`config.mk`:
```
export PLATFORM = ihp-sg13g2
export DESIGN_NAME = minimization_m
export DESIGN_NICKNAME = d
export VERILOG_FILES = /design/src/rtl/minimization_pkg.sv /design/src/rtl/minimization_cmp.sv /design/src/rtl/minimization_m.sv
export SDC_FILE = /design/constraint.sdc
export NUM_CORES = 1
export LEC_CHECK = 0
export ABC_CLOCK_PERIOD_IN_PS = 1700
export CAP_MARGIN = 20
export CORE_ASPECT_RATIO = 0.75
export CORE_MARGIN = 25
export CORE_UTILIZATION = 49
export CTS_CLUSTER_DIAMETER = 80
export DETAILED_ROUTE_END_ITERATION = 10
export DONT_BUFFER_PORTS = 1
export GPL_ROUTABILITY_DRIVEN = 0
export PLACE_DENSITY = 0.67
export SYNTH_ARGS = -nofsm -noshare
export SYNTH_HDL_FRONTEND = slang
export SYNTH_SLANG_ARGS = --single-unit
```
`constraint.sdc`:
```
create_clock -name clk -period 1.7 [get_ports clk]
set_input_delay 0.255 -clock clk [delete_from_list [all_inputs] [get_ports clk]]
set_output_delay 0.255 -clock clk [all_outputs]
set_load 0.03 [all_outputs]
```
`src/rtl/minimization_pkg.sv`:
```
// -----------------------------------------------------------------------------
// minimization_pkg
//
// Shared types and constants for the mu-operator (minimization) block.
//   - state_e : FSM state encoding (IDLE, LAUNCH, WAIT, CHECK, DONE)
//   - CMP_EQ  : stop when the child result equals the criterion
//   - CMP_GE  : stop when the child result is >= the criterion (unsigned)
// -----------------------------------------------------------------------------
package minimization_pkg;

    typedef enum logic [2:0] {
        IDLE   = 3'd0,
        LAUNCH = 3'd1,
        WAIT   = 3'd2,
        CHECK  = 3'd3,
        DONE   = 3'd4
    } state_e;

    localparam int unsigned CMP_EQ = 0;
    localparam int unsigned CMP_GE = 1;

endpackage : minimization_pkg

```
`src/rtl/minimization_cmp.sv`:
```
// -----------------------------------------------------------------------------
// minimization_cmp
//
// Purely combinational stop-criterion test applied to a captured child result.
//
// Parameters:
//   BW       - width of the child result
//   CRIT     - criterion constant
//   CMP_MODE - CMP_EQ: match when f_res == CRIT
//              CMP_GE: match when f_res >= CRIT (unsigned)
// Ports:
//   f_res  in  BW  child result under test
//   match  out 1   criterion satisfied
// -----------------------------------------------------------------------------
module minimization_cmp
    import minimization_pkg::*;
#(
    parameter int unsigned    BW       = 16,
    parameter logic [BW-1:0]  CRIT     = BW'(2),
    parameter int unsigned    CMP_MODE = CMP_EQ
) (
    input  logic [BW-1:0] f_res,
    output logic          match
);

    // The mode is fixed at elaboration, so only one comparator is built.
    if (CMP_MODE == CMP_GE) begin : g_ge
        assign match = (f_res >= CRIT);
    end else begin : g_eq
        assign match = (f_res == CRIT);
    end

endmodule : minimization_cmp

```
`src/rtl/minimization_m.sv`:
```
// -----------------------------------------------------------------------------
// minimization_m
//
// Mu-operator: on start, latches the argument vector and launches an external
// child function with (in, y) for y = 0, 1, 2, ... until the child result meets
// the criterion; returns that first y. One iteration is LAUNCH, the child
// latency spent in WAIT, then CHECK.
//
// Optional feature (compile-time macro MINIMIZATION_TIMEOUT_EN):
//   defined   - an iteration counter aborts the search in CHECK once MAXIT
//               iterations have completed without a match (err = 1,
//               res = MAXIT-1). The y-overflow abort still applies.
//   undefined - no iteration counter; MAXIT is ignored; err comes only from
//               y reaching 2^BW-1 without a match.
//
// Parameters: BW, ICNT, CRIT, CMP_MODE (CMP_EQ / CMP_GE), MAXIT
//
// Ports:
//   clk    in  1        clock, rising edge
//   rst_n  in  1        asynchronous active-low reset
//   st     in  1        start (level), sampled in IDLE
//   in     in  ICNT*BW  packed arguments, in[BW-1:0] = argument 0
//   rd     out 1        result ready, high throughout DONE
//   res    out BW       minimal y, or stop value on abort
//   err    out 1        search aborted without a match
//   f_st   out 1        child start, one-cycle pulse
//   f_in   out ICNT*BW  latched arguments to the child
//   f_y    out BW       current y to the child
//   f_rd   in  1        child ready (only looked at in WAIT)
//   f_res  in  BW       child result, valid while f_rd = 1
// -----------------------------------------------------------------------------
module minimization_m
    import minimization_pkg::*;
#(
    parameter int unsigned    BW       = 16,
    parameter int unsigned    ICNT     = 3,
    parameter logic [BW-1:0]  CRIT     = BW'(2),
    parameter int unsigned    CMP_MODE = CMP_EQ,
    parameter int unsigned    MAXIT    = 256
) (
    input  logic                 clk,
    input  logic                 rst_n,
    input  logic                 st,
    input  logic [ICNT*BW-1:0]   in,
    output logic                 rd,
    output logic [BW-1:0]        res,
    output logic                 err,
    output logic                 f_st,
    output logic [ICNT*BW-1:0]   f_in,
    output logic [BW-1:0]        f_y,
    input  logic                 f_rd,
    input  logic [BW-1:0]        f_res
);

    localparam logic [BW-1:0] Y_MAX = '1;

    state_e               state_q, state_d;
    logic [BW-1:0]        y_q, y_d;
    logic [BW-1:0]        res_q, res_d;
    logic                 err_q, err_d;
    logic [ICNT*BW-1:0]   f_in_q, f_in_d;
    logic [BW-1:0]        fres_q, fres_d;
    logic                 match;

`ifdef MINIMIZATION_TIMEOUT_EN
    // Counts completed non-matching iterations; the abort fires in the CHECK
    // of iteration number MAXIT, so the counter never needs to reach MAXIT.
    localparam int unsigned   IW       = (MAXIT > 1) ? $clog2(MAXIT) : 1;
    localparam logic [IW-1:0] IT_LAST  = IW'(MAXIT - 1);
    localparam logic [BW-1:0] RES_TOUT = BW'(MAXIT - 1);

    logic [IW-1:0] it_q, it_d;
`endif

    // The criterion is applied to the registered child result so the compare
    // path starts at a flop rather than at the child's output.
    minimization_cmp #(
        .BW       (BW),
        .CRIT     (CRIT),
        .CMP_MODE (CMP_MODE)
    ) u_cmp (
        .f_res (fres_q),
        .match (match)
    );

    // ------------------------------------------------------------------------
    // Next-state and datapath update
    // ------------------------------------------------------------------------
    always_comb begin
        // NOTE: every signal written here gets a default first; a missing
        // assignment on any path would otherwise infer a latch.
        state_d = state_q;
        y_d     = y_q;
        res_d   = res_q;
        err_d   = err_q;
        f_in_d  = f_in_q;
        fres_d  = fres_q;
`ifdef MINIMIZATION_TIMEOUT_EN
        it_d    = it_q;
`endif

        unique case (state_q)
            IDLE: begin
                if (st) begin
                    f_in_d  = in;
                    y_d     = '0;
`ifdef MINIMIZATION_TIMEOUT_EN
                    it_d    = '0;
`endif
                    state_d = LAUNCH;
                end
            end

            LAUNCH: begin
                state_d = WAIT;
            end

            WAIT: begin
                if (f_rd) begin
                    fres_d  = f_res;
                    state_d = CHECK;
                end
            end

            CHECK: begin
                if (match) begin
                    res_d   = y_q;
                    state_d = DONE;
                end
`ifdef MINIMIZATION_TIMEOUT_EN
                else if (it_q == IT_LAST) begin
                    err_d   = 1'b1;
                    res_d   = RES_TOUT;
                    state_d = DONE;
                end
`endif
                // Stop at the top of the range instead of wrapping to 0.
                else if (y_q == Y_MAX) begin
                    err_d   = 1'b1;
                    res_d   = y_q;
                    state_d = DONE;
                end else begin
                    y_d     = y_q + 1'b1;
`ifdef MINIMIZATION_TIMEOUT_EN
                    it_d    = it_q + 1'b1;
`endif
                    state_d = LAUNCH;
                end
            end

            DONE: begin
                // A held start does not retrigger; st must drop first.
                if (!st) begin
                    err_d   = 1'b0;
                    state_d = IDLE;
                end
            end

            default: begin
                state_d = IDLE;
            end
        endcase
    end

    // ------------------------------------------------------------------------
    // State and datapath registers
    // ------------------------------------------------------------------------
    always_ff @(posedge clk or negedge rst_n) begin
        if (!rst_n) begin
            state_q <= IDLE;
            y_q     <= '0;
            res_q   <= '0;
            err_q   <= 1'b0;
            f_in_q  <= '0;
            fres_q  <= '0;
        end else begin
            // NOTE: non-blocking assignments so every register samples the
            // pre-edge values regardless of statement order.
            state_q <= state_d;
            y_q     <= y_d;
            res_q   <= res_d;
            err_q   <= err_d;
            f_in_q  <= f_in_d;
            fres_q  <= fres_d;
        end
    end

`ifdef MINIMIZATION_TIMEOUT_EN
    always_ff @(posedge clk or negedge rst_n) begin
        if (!rst_n) begin
            it_q <= '0;
        end else begin
            it_q <= it_d;
        end
    end
`endif

    // ------------------------------------------------------------------------
    // Outputs
    // ------------------------------------------------------------------------
    // rd and f_st decode straight from the state register: they are glitch-free,
    // clear asynchronously with reset, and f_st cannot repeat back-to-back
    // because LAUNCH always moves to WAIT.
    assign rd   = (state_q == DONE);
    assign f_st = (state_q == LAUNCH);
    assign res  = res_q;
    assign err  = err_q;
    assign f_in = f_in_q;
    assign f_y  = y_q;

endmodule : minimization_m
```
==> parameters.txt, run 1 <==
Parameter                              Value

Run status
  Run status ... finished with violations
  Failing checks ... fanout limit

Routing
  Routed wire per std cell ... 41.09 um
  Routed wire length ... 15,860 um
  Metal2 WL ... 7723 um
  Drt first-iter violations ... 125
  DRC errors left ... 0
  WL Metal3 ... 8026 um
  Post-DR vias/cell ... 6.997
  Routed via count ... 2,701
  Drt pass-1 iters ... 4
  Top layer reached by signal wires ... Metal4
  Antenna Nets Post-Route ... 0
  Routed wl Metal4 ... 111 um

Synth
  Total standard cell area after synthesis ... 7824 um2
  Gate Count Post-Synth ... 335
  Synthesized area per cell ... 23.35 um2
  Syn nets ... 403
  Ys Warns ... 1
  Proportion of synthesized chip area in sequential cells ... 0.6262
  Number of synthesized register bits ... 100
  Post-synthesis cell type count ... 29

Clock tree
  Clock insertion delay at the later pin of the skew report ... 300 ps
  Root buf cell ... buf_8
  H-Tree Level Count ... 4
  Post-CTS resize count ... 0
  Number of sinks handled by clock tree synthesis ... 100
  Number of hold buffers added after cts ... 0
  CTS clock-pin slew for the worst setup and hold paths ... 30 ps
  CTS tree ... built
  CTS max path bufs ... 2
  Count of buffers added by post-CTS timing repair for setup ... 0
  Total clock buffers created by CTS ... 17

Critical path
  Critical setup path kind ... reg -> reg
  Data required time at the worst endpoint ... 1850 ps
  Maximum fanout count along the critical path ... 7
  Type of destination of the critical path ... flip-flop
  FF-to-FF setup slack ... 120 ps
  Cell with the largest stage delay on the worst path ... or4_1
  Worst path depth ... 6
  Endpoint arrival time on the critical path ... 1740 ps
  Category of cells accounting for the largest share of critical-path delay ... simple AND/OR/NAND/NOR gates
  Depth of the worst register-to-register path ... 6
  Longest individual stage delay on the worst path ... 320 ps
  Startpoint kind of the worst setup timing path ... flip-flop
  Buffers and inverters on the worst path ... 1
  Cell chain of the critical path ... nand3_1, or4_1, nor4_2, nor2_2, buf_1, o21ai_1

Timing
  Count of final max-slew check failures ... 0
  Final worst slack ... 119.7 ps
  Pins over their fanout limit ... 1
  Tmin final ... 1580 ps
  RSZ-0062 raised after global routing ... false
  Achievable frequency ... 632.8 MHz
  Skew final ... 5.550 ps
  Total count of hold-check failures in the final report ... 0
  Slew at the pin closest to its max-slew limit ... 547.0 ps
  Final-report setup violation count ... 0
  Minimum hold slack ... 60.06 ps
  Setup TNS Final ... 0 ps
  Worst slew margin relative to its limit ... 0.7818
  Final worst-path cycle share ... 0.9296

Floorplan
  Top Ports ... 151
  Height of the die ... 159.4 um
  # Taps ... 0
  Site Rows ... 28
  Die Span X ... 195.9 um
  Placeable core area ... 15,390 um2
  Effective utilization at floorplan ... 0.5083
  Area of the die ... 31,230 um2

Global routing
  Overflow left after global routing ... 0
  Pin count of the biggest net entering global routing ... 101
  Wire length of the first global-routing pass ... 23,230 um
  Initial antenna violation count ... 0
  GRT Resource Usage Total ... 0.06765
  Vias in the first global route ... 2,981

Finish
  Area used by multi-input combinational logic ... 2680 um2
  Number of antenna repair diodes ... 0
  Most common cell after layout, fill and taps aside ... dfrbpq_1
  Layout net count ... 444
  Final-layout fill cell count ... 756
  Commonest cells after routing, fill and taps aside ... dfrbpq_1 (100), mux2_1 (80), buf_1 (37)
  Area growth syn-to-layout ... 11.67%
  Non-filler cells in the finished layout ... 386
  FF/Latch Area ... 4899 um2
  Share of layout cells above drive strength 1 ... 0.05699

Place
  Worst setup timing slack at the placement stage ... 179.9 ps
  Number of buffers added on ports ... 0
  Final HPWL from detailed placement ... 12,300 um
  Total placed cells including tap cells ... 357

Job
  Max-capacitance violation count ... 0

Power
  Total power density per cell area ... 1050 nW/um2
  Max VDD drop ... 10,710 uV
  Switching share of power ... 0.2728
  Relative contribution of combinational cells to total power ... 0.172
  Int Power ... 0.006672 W
  Switching power ... 0.002503 W
  Proportion of power drawn by flip-flops and latches ... 0.595
  Leakage Power ... 480.5 nW
  Proportion of power drawn by the clock network ... 0.234
  Power after layout ... 0.009175 W

Worst hold path
  Hold/Removal Path Class ... in -> reg
  Hold Path Stages ... 2
[worst reg2reg max path, stage by stage, from the launching register on]
cell and delay [ps]:
dfrbpq_1 180, nand3_1 190, or4_1 320, nor4_2 300, nor2_2 160, buf_1 170
o21ai_1 130
[Yosys cell counts]
library cell | count | area [um2]
a21oi_1 | 7 | 63.50
and4_1 | 1 | 14.52
buf_8 | 1 | 23.59
a21o_1 | 2 | 25.40
or4_1 | 3 | 43.55
and2_1 | 10 | 90.72
inv_1 | 11 | 59.88
nor2b_1 | 3 | 27.22
a22oi_1 | 11 | 119.3
or3_1 | 1 | 12.70
xnor2_1 | 1 | 14.52
buf_4 | 2 | 29.03
nand3_1 | 7 | 63.50
nand4_1 | 6 | 65.32
nand2b_1 | 2 | 18.14
nor4_2 | 2 | 43.55
nor3_1 | 11 | 99.79
nor4_1 | 10 | 108.9
nand2_1 | 21 | 152.4
mux2_1 | 80 | 1452
o21ai_1 | 15 | 136.1
buf_1 | 12 | 87.09
nand3b_1 | 2 | 25.40
nor2_2 | 1 | 10.89
or2_1 | 1 | 9.072
buf_16 | 1 | 45.36
dfrbpq_1 | 100 | 4899
nor2_1 | 10 | 72.58
nand2_2 | 1 | 10.89
[layout make-up]
cell class	count	area share
multi-input cells	208	0.3067
inverters	11	0.006854
flip-flops and latches	100	0.5607
clock buffers	17	0.08577
clock inverters	12	0.007477
repair buffers	38	0.03240
[worst paths after layout]
kind	to	startpoint
max in group asynchronous	f_y[14]	rst_n
max	f_y[2]	f_y[7]
max reg2reg	f_y[2]	f_y[7]
min	state_q[2]	st
min reg2reg	state_q[1]	state_q[2]
min in group asynchronous	f_y[10]	rst_n
[kinds of logic (layout without fill, tap and decap cells)]
| family | Yosys count | count (layout) | share of synthesized area |
|---|---|---|---|
| mux | 80 | 80 | 0.1855 |
| flops | 100 | 100 | 0.6262 |
| xor+xnor | 1 | 1 | 0.001855 |
| simple gates | 92 | 92 | 0.1111 |
| buf+inv | 27 | 78 | 0.03131 |
| compound gates | 35 | 35 | 0.04401 |
[power groups by stage]
stage                     Clock (W)  Combinational (W)  Sequential, W
after floorplan                   0           0.000992        0.00554
after global placement            0            0.00155        0.00550
after detailed placement          0            0.00159        0.00550
after CTS                   0.00217            0.00159        0.00548
after global routing        0.00226            0.00174        0.00554
final                       0.00214            0.00158        0.00546
[state kept, by name, summed over array words and instances (netlist names)]
signal	count
fres_q	16
state_q	3
err	1
f_in	48
res	16
f_y	16
[metal layers]
| layer | GRT usage | vias to the layer above |
|---|---|---|
| Metal1 | - | 1378 |
| Metal3 | 0.1228 | 32 |
| Metal5 | 0 | - |
| Metal2 | 0.1502 | 1291 |
| Metal4 | 0 | 0 |
[through the flow]
step | instance area, um2 | util
2_1_floorplan | 7824 | -
3_3_place_gp | 7922 | 0.5146
3_5_place_dp | 7922 | 0.5146
4_1_cts | 8736 | 0.5675
5_1_grt | 8736 | 0.5675
6_report | 8736 | 0.5675
Power figures use the tool's default switching activity.
==> inputs of run 2 (changes only) <==
- SETUP_SLACK_MARGIN: unset -> 0.2
==> run 2 against run 1 <==
Effect of this change: the flow still finishes with violations (fanout limit); hold slack improved by 1.0 ps; clock power hardly changed; register-to-register slack improved by 200 ps; total power barely moved; clock-buffer cell count stayed put; sequential share of layout area fell by 0.45 points; cell count rose by 2.1%; via count is 1.3% higher; critical path depth unchanged; global-route usage hardly changed; largest power group unchanged.
==> parameters.txt, run 2 (synthesis gave the netlist of run 1 again) <==
Parameter                              Value

Global routing
  Overflow left after global routing ... 0 (unchanged)
  Pin count of the biggest net entering global routing ... 101 (unchanged)
  Initial antenna violation count ... 0 (unchanged)
  Wire length of the first global-routing pass ... 23,330 um (was 23,230 um)
  Vias in the first global route ... 3,004 (was 2,981)
  GRT Resource Usage Total ... 0.06793 (was 0.06765)

Floorplan
  Top Ports ... 151 (unchanged)
  Effective utilization at floorplan ... 0.5083 (unchanged)
  # Taps ... 0 (unchanged)
  Die Span X ... 195.9 um (unchanged)
  Area of the die ... 31,230 um2 (unchanged)
  Placeable core area ... 15,390 um2 (unchanged)
  Site Rows ... 28 (unchanged)
  Height of the die ... 159.4 um (unchanged)

Clock tree
  Number of hold buffers added after cts ... 0 (unchanged)
  CTS clock-pin slew for the worst setup and hold paths ... 30 ps (about the same)
  Total clock buffers created by CTS ... 17 (unchanged)
  CTS max path bufs ... 2 (unchanged)
  Root buf cell ... buf_8 (unchanged)
  Number of sinks handled by clock tree synthesis ... 100 (unchanged)
  Clock insertion delay at the later pin of the skew report ... 300 ps (about the same)
  CTS tree ... built (unchanged)
  H-Tree Level Count ... 4 (unchanged)

Critical path
  Buffers and inverters on the worst path ... 1 (unchanged)
  Type of destination of the critical path ... flip-flop (unchanged)
  End of the worst register-to-register path ... f_y[5] (was f_y[2])
  Startpoint kind of the worst setup timing path ... flip-flop (unchanged)
  Critical setup path kind ... reg -> reg (unchanged)
  Depth of the worst register-to-register path ... 6 (unchanged)
  Cell chain of the critical path ... nand3_1, or4_1, nor4_2, nor2_2, buf_1, o21ai_1 (unchanged)
  Worst path depth ... 6 (unchanged)
  FF-to-FF setup slack ... 310 ps (was 120 ps)
  Cell with the largest stage delay on the worst path ... or4_1 (unchanged)
  Endpoint arrival time on the critical path ... 1540 ps (was 1740 ps)
  Reg2reg start ... f_y[6] (was f_y[7])
  Category of cells accounting for the largest share of critical-path delay ... simple AND/OR/NAND/NOR gates (unchanged)
  Data required time at the worst endpoint ... 1850 ps (about the same)
  Longest individual stage delay on the worst path ... 310 ps (was 320 ps)
  Maximum fanout count along the critical path ... 7 (unchanged)

Place
  Final HPWL from detailed placement ... 12,300 um (unchanged)
  Number of buffers added on ports ... 0 (unchanged)

Worst hold path
  Hold path startpoint ... st (unchanged)
  Terminating pin of the worst hold path ... state_q[2] (unchanged)
  Hold/Removal Path Class ... in -> reg (unchanged)
  Hold Path Stages ... 2 (unchanged)

Power
  Max VDD drop ... 11,190 uV (was 10,710 uV)
  Power after layout ... 0.009183 W (was 0.009175 W)
  Leakage Power ... 475.9 nW (was 480.5 nW)
  Total power density per cell area ... 1043 nW/um2 (was 1050 nW/um2)

Timing
  Setup TNS Final ... 0 ps (unchanged)
  RSZ-0062 raised after global routing ... false (unchanged)
  Slew at the pin closest to its max-slew limit ... 561.3 ps (was 547.0 ps)
  Tmin final ... 1385 ps (was 1580 ps)
  Total count of hold-check failures in the final report ... 0 (unchanged)
  Skew final ... 6.351 ps (was 5.550 ps)
  Final-report setup violation count ... 0 (unchanged)
  Pins over their fanout limit ... 1 (unchanged)
  Final worst-path cycle share ... 0.8148 (was 0.9296)
  Achievable frequency ... 721.9 MHz (was 632.8 MHz)
  Worst slew margin relative to its limit ... 0.7762 (was 0.7818)
  Count of final max-slew check failures ... 0 (unchanged)

Job
  Max-capacitance violation count ... 0 (unchanged)

Routing
  DRC errors left ... 0 (unchanged)
  Drt first-iter violations ... 146 (was 125)
  Drt pass-1 iters ... 4 (unchanged)
  Routed wire length ... 16,010 um (was 15,860 um)
  Post-DR vias/cell ... 6.947 (was 6.997)
  Routed wire per std cell ... 40.62 um (was 41.09 um)
  Antenna Nets Post-Route ... 0 (unchanged)
  Routed via count ... 2,737 (was 2,701)

Finish
  Share of layout cells above drive strength 1 ... 0.06091 (was 0.05699)
  Layout net count ... 452 (was 444)
  Flip-flop count of the largest register, all copies and words added ... 48 (unchanged)
  Number of antenna repair diodes ... 0 (unchanged)
  Most common cell after layout, fill and taps aside ... dfrbpq_1 (unchanged)
  Commonest cells after routing, fill and taps aside ... dfrbpq_1 (100), mux2_1 (80), buf_1 (45) (was dfrbpq_1 (100), mux2_1 (80), buf_1 (37))
  Area growth syn-to-layout ... 12.57% (was 11.67%)

Run status
  Run status ... finished with violations (unchanged)
  Failing checks ... fanout limit (unchanged)
run 2: area by class of cell:
type                       instances  area, um2
inverter                          11      59.88
clock buffer                      17      749.3
clock inverter                    12      65.32
sequential                       100       4899
fill                             754       6586
multi-input combinational        208       2693
timing repair buffer              46      341.1
run 2: power breakdown:
part           switching, W  internal [W]
logic              0.000843      0.000740
clock network      0.000710       0.00143
registers          0.000957       0.00450
run 2: worst max-delay path by stage:
stage                    from  endpoint  slack (ps)
finish                 f_y[6]    f_y[5]         310
global route           f_y[7]    f_y[5]         220
CTS                 fres_q[8]    f_y[2]         240
detailed placement     f_y[7]   res[10]         180
global placement       f_y[7]   res[10]         260
floorplan              f_y[0]   res[10]         220
run 2: layer usage:
layer   wire [um]  GRT usage  up-vias
Metal1          -          -     1397
Metal2       7790     0.1505     1310
Metal3       8104     0.1236       30
Metal4        109          0        0
Metal5          0          0        -
run 2: metrics by stage:
step                utilization  setup slack (ps)  instance area (um2)  cells  hold slack (ps)
floorplan                     -             218.0                 7824    335            256.0
global placement         0.5146             259.9                 7922    357            273.5
detailed placement       0.5146             179.9                 7922    357            280.7
CTS                      0.5686             244.1                 8753    388            46.35
global route             0.5721             218.7                 8807    394            46.41
finish                   0.5721             314.8                 8807    394            61.10
run 2: repair_timing:
item | 4_1_cts | 5_1_grt
resized for setup | 1 | 1
setup buffers | 2 | 6
pin swaps | 2 | 2
endpoints found under the setup margin | 16 | 10
==> inputs of run 3 (changes only) <==
- ABC_AREA: unset -> 1
- ABC_CLOCK_PERIOD_IN_PS: 1700 -> 1200
- PLACE_DENSITY: 0.67 -> 0.7
- clock period: 1.7 -> 1.2 ns (I/O delays scaled with it)
==> run 3 against run 2 <==
Effect of this change: the flow finishes with violations (hold timing, fanout limit, setup timing); sequential power rose by 34%; routed wire length is 14% higher; design area up 19%; hold slack lost 62 ps; critical path type unchanged; worst setup slack got worse by 880 ps; clock-buffer cell count is 3 higher; clock power rose by 43%; largest cell class unchanged; fmax is 21% lower; first-iteration DRC count down 13%; core utilization is 11 points higher; total power up 38%; cell count increased by 42%.
==> parameters.txt, run 3 <==
Parameter                              Value

Place
  Final HPWL from detailed placement ... 12,520 um (was 12,300 um)
  Total placed cells including tap cells ... 443 (was 357)
  Post-place instance area ... 8188 um2 (was 7922 um2)
  Number of buffers added on ports ... 0 (unchanged)

Synth
  Leading cell types by count after synthesis ... dfrbpq_1 (100), nand2_1 (57), mux2_1 (53) (was dfrbpq_1 (100), mux2_1 (80), nand2_1 (21))
  Ys Warns ... 1 (unchanged)
  Syn nets ... 458 (was 403)
  Proportion of synthesized chip area in sequential cells ... 0.6338 (was 0.6262)
  Fraction of synthesized cell area taken by the top area cell type ... 0.6338 (was 0.6262)
  Most instantiated flip-flop cell in the synthesis netlist ... dfrbpq_1 (unchanged)
  Synthesized area per cell ... 19.82 um2 (was 23.35 um2)
  Leading area contributor after synthesis ... dfrbpq_1 (unchanged)
  Gate Count Post-Synth ... 390 (was 335)
  Top post-synthesis cells by area ... dfrbpq_1 (63%), mux2_1 (12%), nand2_1 (5.4%), nor2_1 (3.8%), inv_1 (2.8%) (was dfrbpq_1 (63%), mux2_1 (19%), nand2_1 (1.9%), o21ai_1 (1.7%), a22oi_1 (1.5%))
  Total standard cell area after synthesis ... 7729 um2 (was 7824 um2)
  Post-synthesis cell type count ... 18 (was 29)
  Most common cell in the synthesized netlist ... dfrbpq_1 (unchanged)
  Number of synthesized register bits ... 100 (unchanged)

Floorplan
  Placeable core area ... 15,290 um2 (was 15,390 um2)
  Effective utilization at floorplan ... 0.5055 (was 0.5083)
  Top Ports ... 151 (unchanged)
  Site Rows ... 28 (unchanged)
  Area of the die ... 30,960 um2 (was 31,230 um2)
  # Taps ... 0 (unchanged)
  Height of the die ... 158.8 um (was 159.4 um)
  Die Span X ... 195.0 um (was 195.9 um)

Critical path
  Data required time at the worst endpoint ... 1360 ps (was 1850 ps)
  Endpoint arrival time on the critical path ... 1920 ps (was 1540 ps)
  Type of destination of the critical path ... flip-flop (unchanged)
  Critical setup path kind ... reg -> reg (unchanged)
  Depth of the worst register-to-register path ... 13 (was 6)
  Maximum fanout count along the critical path ... 8 (was 7)
  Startpoint kind of the worst setup timing path ... flip-flop (unchanged)

Timing
  Slew at the pin closest to its max-slew limit ... 639.4 ps (was 561.3 ps)
  Count of final max-slew check failures ... 0 (unchanged)
  Final worst slack ... -560.9 ps (was 314.8 ps)
  Final-report setup violation count ... 35 (was 0)
  Achievable frequency ... 567.9 MHz (was 721.9 MHz)
  Skew final ... 5.284 ps (was 6.351 ps)
  Tmin final ... 1761 ps (was 1385 ps)
  Worst slew margin relative to its limit ... 0.7450 (was 0.7762)
  Setup TNS Final ... -17,840 ps (was 0 ps)
  Total count of hold-check failures in the final report ... 5 (was 0)
  RSZ-0062 raised after global routing ... true (was false)
  Minimum hold slack ... -1.343 ps (was 61.10 ps)
  Pins over their fanout limit ... 2 (was 1)
  Final worst-path cycle share ... 1.467 (was 0.8148)

Global routing
  GRT Resource Usage Total ... 0.07343 (was 0.06793)
  Wire length of the first global-routing pass ... 25,440 um (was 23,330 um)
  Vias in the first global route ... 3,375 (was 3,004)
  Initial antenna violation count ... 0 (unchanged)
  Pin count of the biggest net entering global routing ... 101 (unchanged)
  Overflow left after global routing ... 0 (unchanged)

Power
  Power after layout ... 0.01271 W (was 0.009183 W)
  Total power density per cell area ... 1211 nW/um2 (was 1043 nW/um2)
  Leakage Power ... 401.9 nW (was 475.9 nW)
  Max VDD drop ... 14,430 uV (was 11,190 uV)

Routing
  Antenna Nets Post-Route ... 0 (unchanged)
  Routed wl Metal4 ... 308 um (was 109 um)
  Post-DR vias/cell ... 5.957 (was 6.947)
  Drt first-iter violations ... 127 (was 146)
  Drt pass-1 iters ... 4 (unchanged)
  Top layer reached by signal wires ... Metal4 (unchanged)
  Routed wire per std cell ... 32.57 um (was 40.62 um)
  Routed wire length ... 18,270 um (was 16,010 um)
  Metal2 WL ... 9332 um (was 7790 um)
  Routed via count ... 3,342 (was 2,737)
  WL Metal3 ... 8633 um (was 8104 um)
  DRC errors left ... 0 (unchanged)

Run status
  Failing checks ... hold timing, fanout limit, setup timing (was fanout limit)
  Run status ... finished with violations (unchanged)

Finish
  Commonest cells after routing, fill and taps aside ... dfrbpq_1 (96), buf_1 (67), dlygate4sd3_1 (57) (was dfrbpq_1 (100), mux2_1 (80), buf_1 (45))
  Non-filler cells in the finished layout ... 561 (was 394)
  Flip-flop count of the largest register, all copies and words added ... 48 (unchanged)
  Final Cell Area ... 10,500 um2 (was 8807 um2)
  Number of antenna repair diodes ... 0 (unchanged)
  Share of layout cells above drive strength 1 ... 0.1747 (was 0.06091)
  Area growth syn-to-layout ... 35.80% (was 12.57%)
  Most common cell after layout, fill and taps aside ... dfrbpq_1 (unchanged)
  Layout net count ... 616 (was 452)

Clock tree
  H-Tree Level Count ... 4 (unchanged)
  CTS max path bufs ... 2 (unchanged)
  CTS clock-pin slew for the worst setup and hold paths ... 30 ps (about the same)
  Clock insertion delay at the later pin of the skew report ... 290 ps (was 300 ps)
  Total clock buffers created by CTS ... 17 (unchanged)
  Root buf cell ... buf_8 (unchanged)
  Number of sinks handled by clock tree synthesis ... 100 (unchanged)
  CTS tree ... built (unchanged)

Job
  Max-capacitance violation count ... 0 (unchanged)

Worst hold path
  Hold/Removal Path Class ... in -> async (was in -> reg)
[run 3: final timing paths]
check	start	endpoint	slack (ps)
max	f_y[1]	res[8]	-560
min	rst_n	f_y[3]	-1
max reg2reg	f_y[1]	res[8]	-560
min reg2reg	fres_q[5]	fres_q[5]	290
max in group asynchronous	rst_n	f_in[34]	220
min in group clk	f_res[3]	fres_q[3]	0
[run 3: report_power, final]
| part | internal, W | switching [W] |
|---|---|---|
| Combinational | 0.00134 | 0.000999 |
| Sequential | 0.00603 | 0.00127 |
| Clock | 0.00205 | 0.00101 |
[run 3: timing repair]
action / in CTS / in global routing
gates resized for setup: 31 / 40
pin swaps: 6 / 13
endpoints found under the setup margin: 73 / 93
setup buffers: 12 / 17
hold endpoints to repair: 33 / 45
hold buffers: 33 / 24
[run 3: critical path, stage by stage (launching register included)]
cell,delay [ps]
dfrbpq_2,190
nand2_2,60
nor3_2,120
nand4_1,170
nor3_2,130
nand4_1,120
buf_2,110
nor3_2,90
nand3_1,160
nand2_1,80
nand2_2,100
buf_4,100
buf_4,90
o21ai_1,90
[run 3: cell families after synthesis]
logic type      count (synthesis)  synth area share
simple gates                  150            0.1592
flops                         100            0.6338
buf+inv                        56           0.04624
mux                            53            0.1244
compound gates                 31           0.03638
[run 3: final cells by class]
| type | count | area (um2) |
|---|---|---|
| fill | 633 | 4795 |
| timing repair buffer | 155 | 1934 |
| inverter | 40 | 223.2 |
| sequential | 100 | 4906 |
| clock buffer | 20 | 771.1 |
| multi-input combinational | 234 | 2596 |
| clock inverter | 12 | 65.32 |
[run 3: routing by layer]
layer	vias to the layer above	track usage
Metal4	0	0
Metal2	1584	0.1660
Metal5	-	0
Metal3	58	0.1309
Metal1	1700	-
[run 3: stage by stage]
step	hold WS (ps)	utilization	setup WS [ps]
finish	-1.343	0.6864	-560.9
global route	-11.23	0.6864	-736.4
CTS	0.02537	0.6383	-521.5
detailed placement	285.3	0.5355	-561.8
global placement	277.7	0.5350	-427.2
floorplan	265.5	-	-543.0
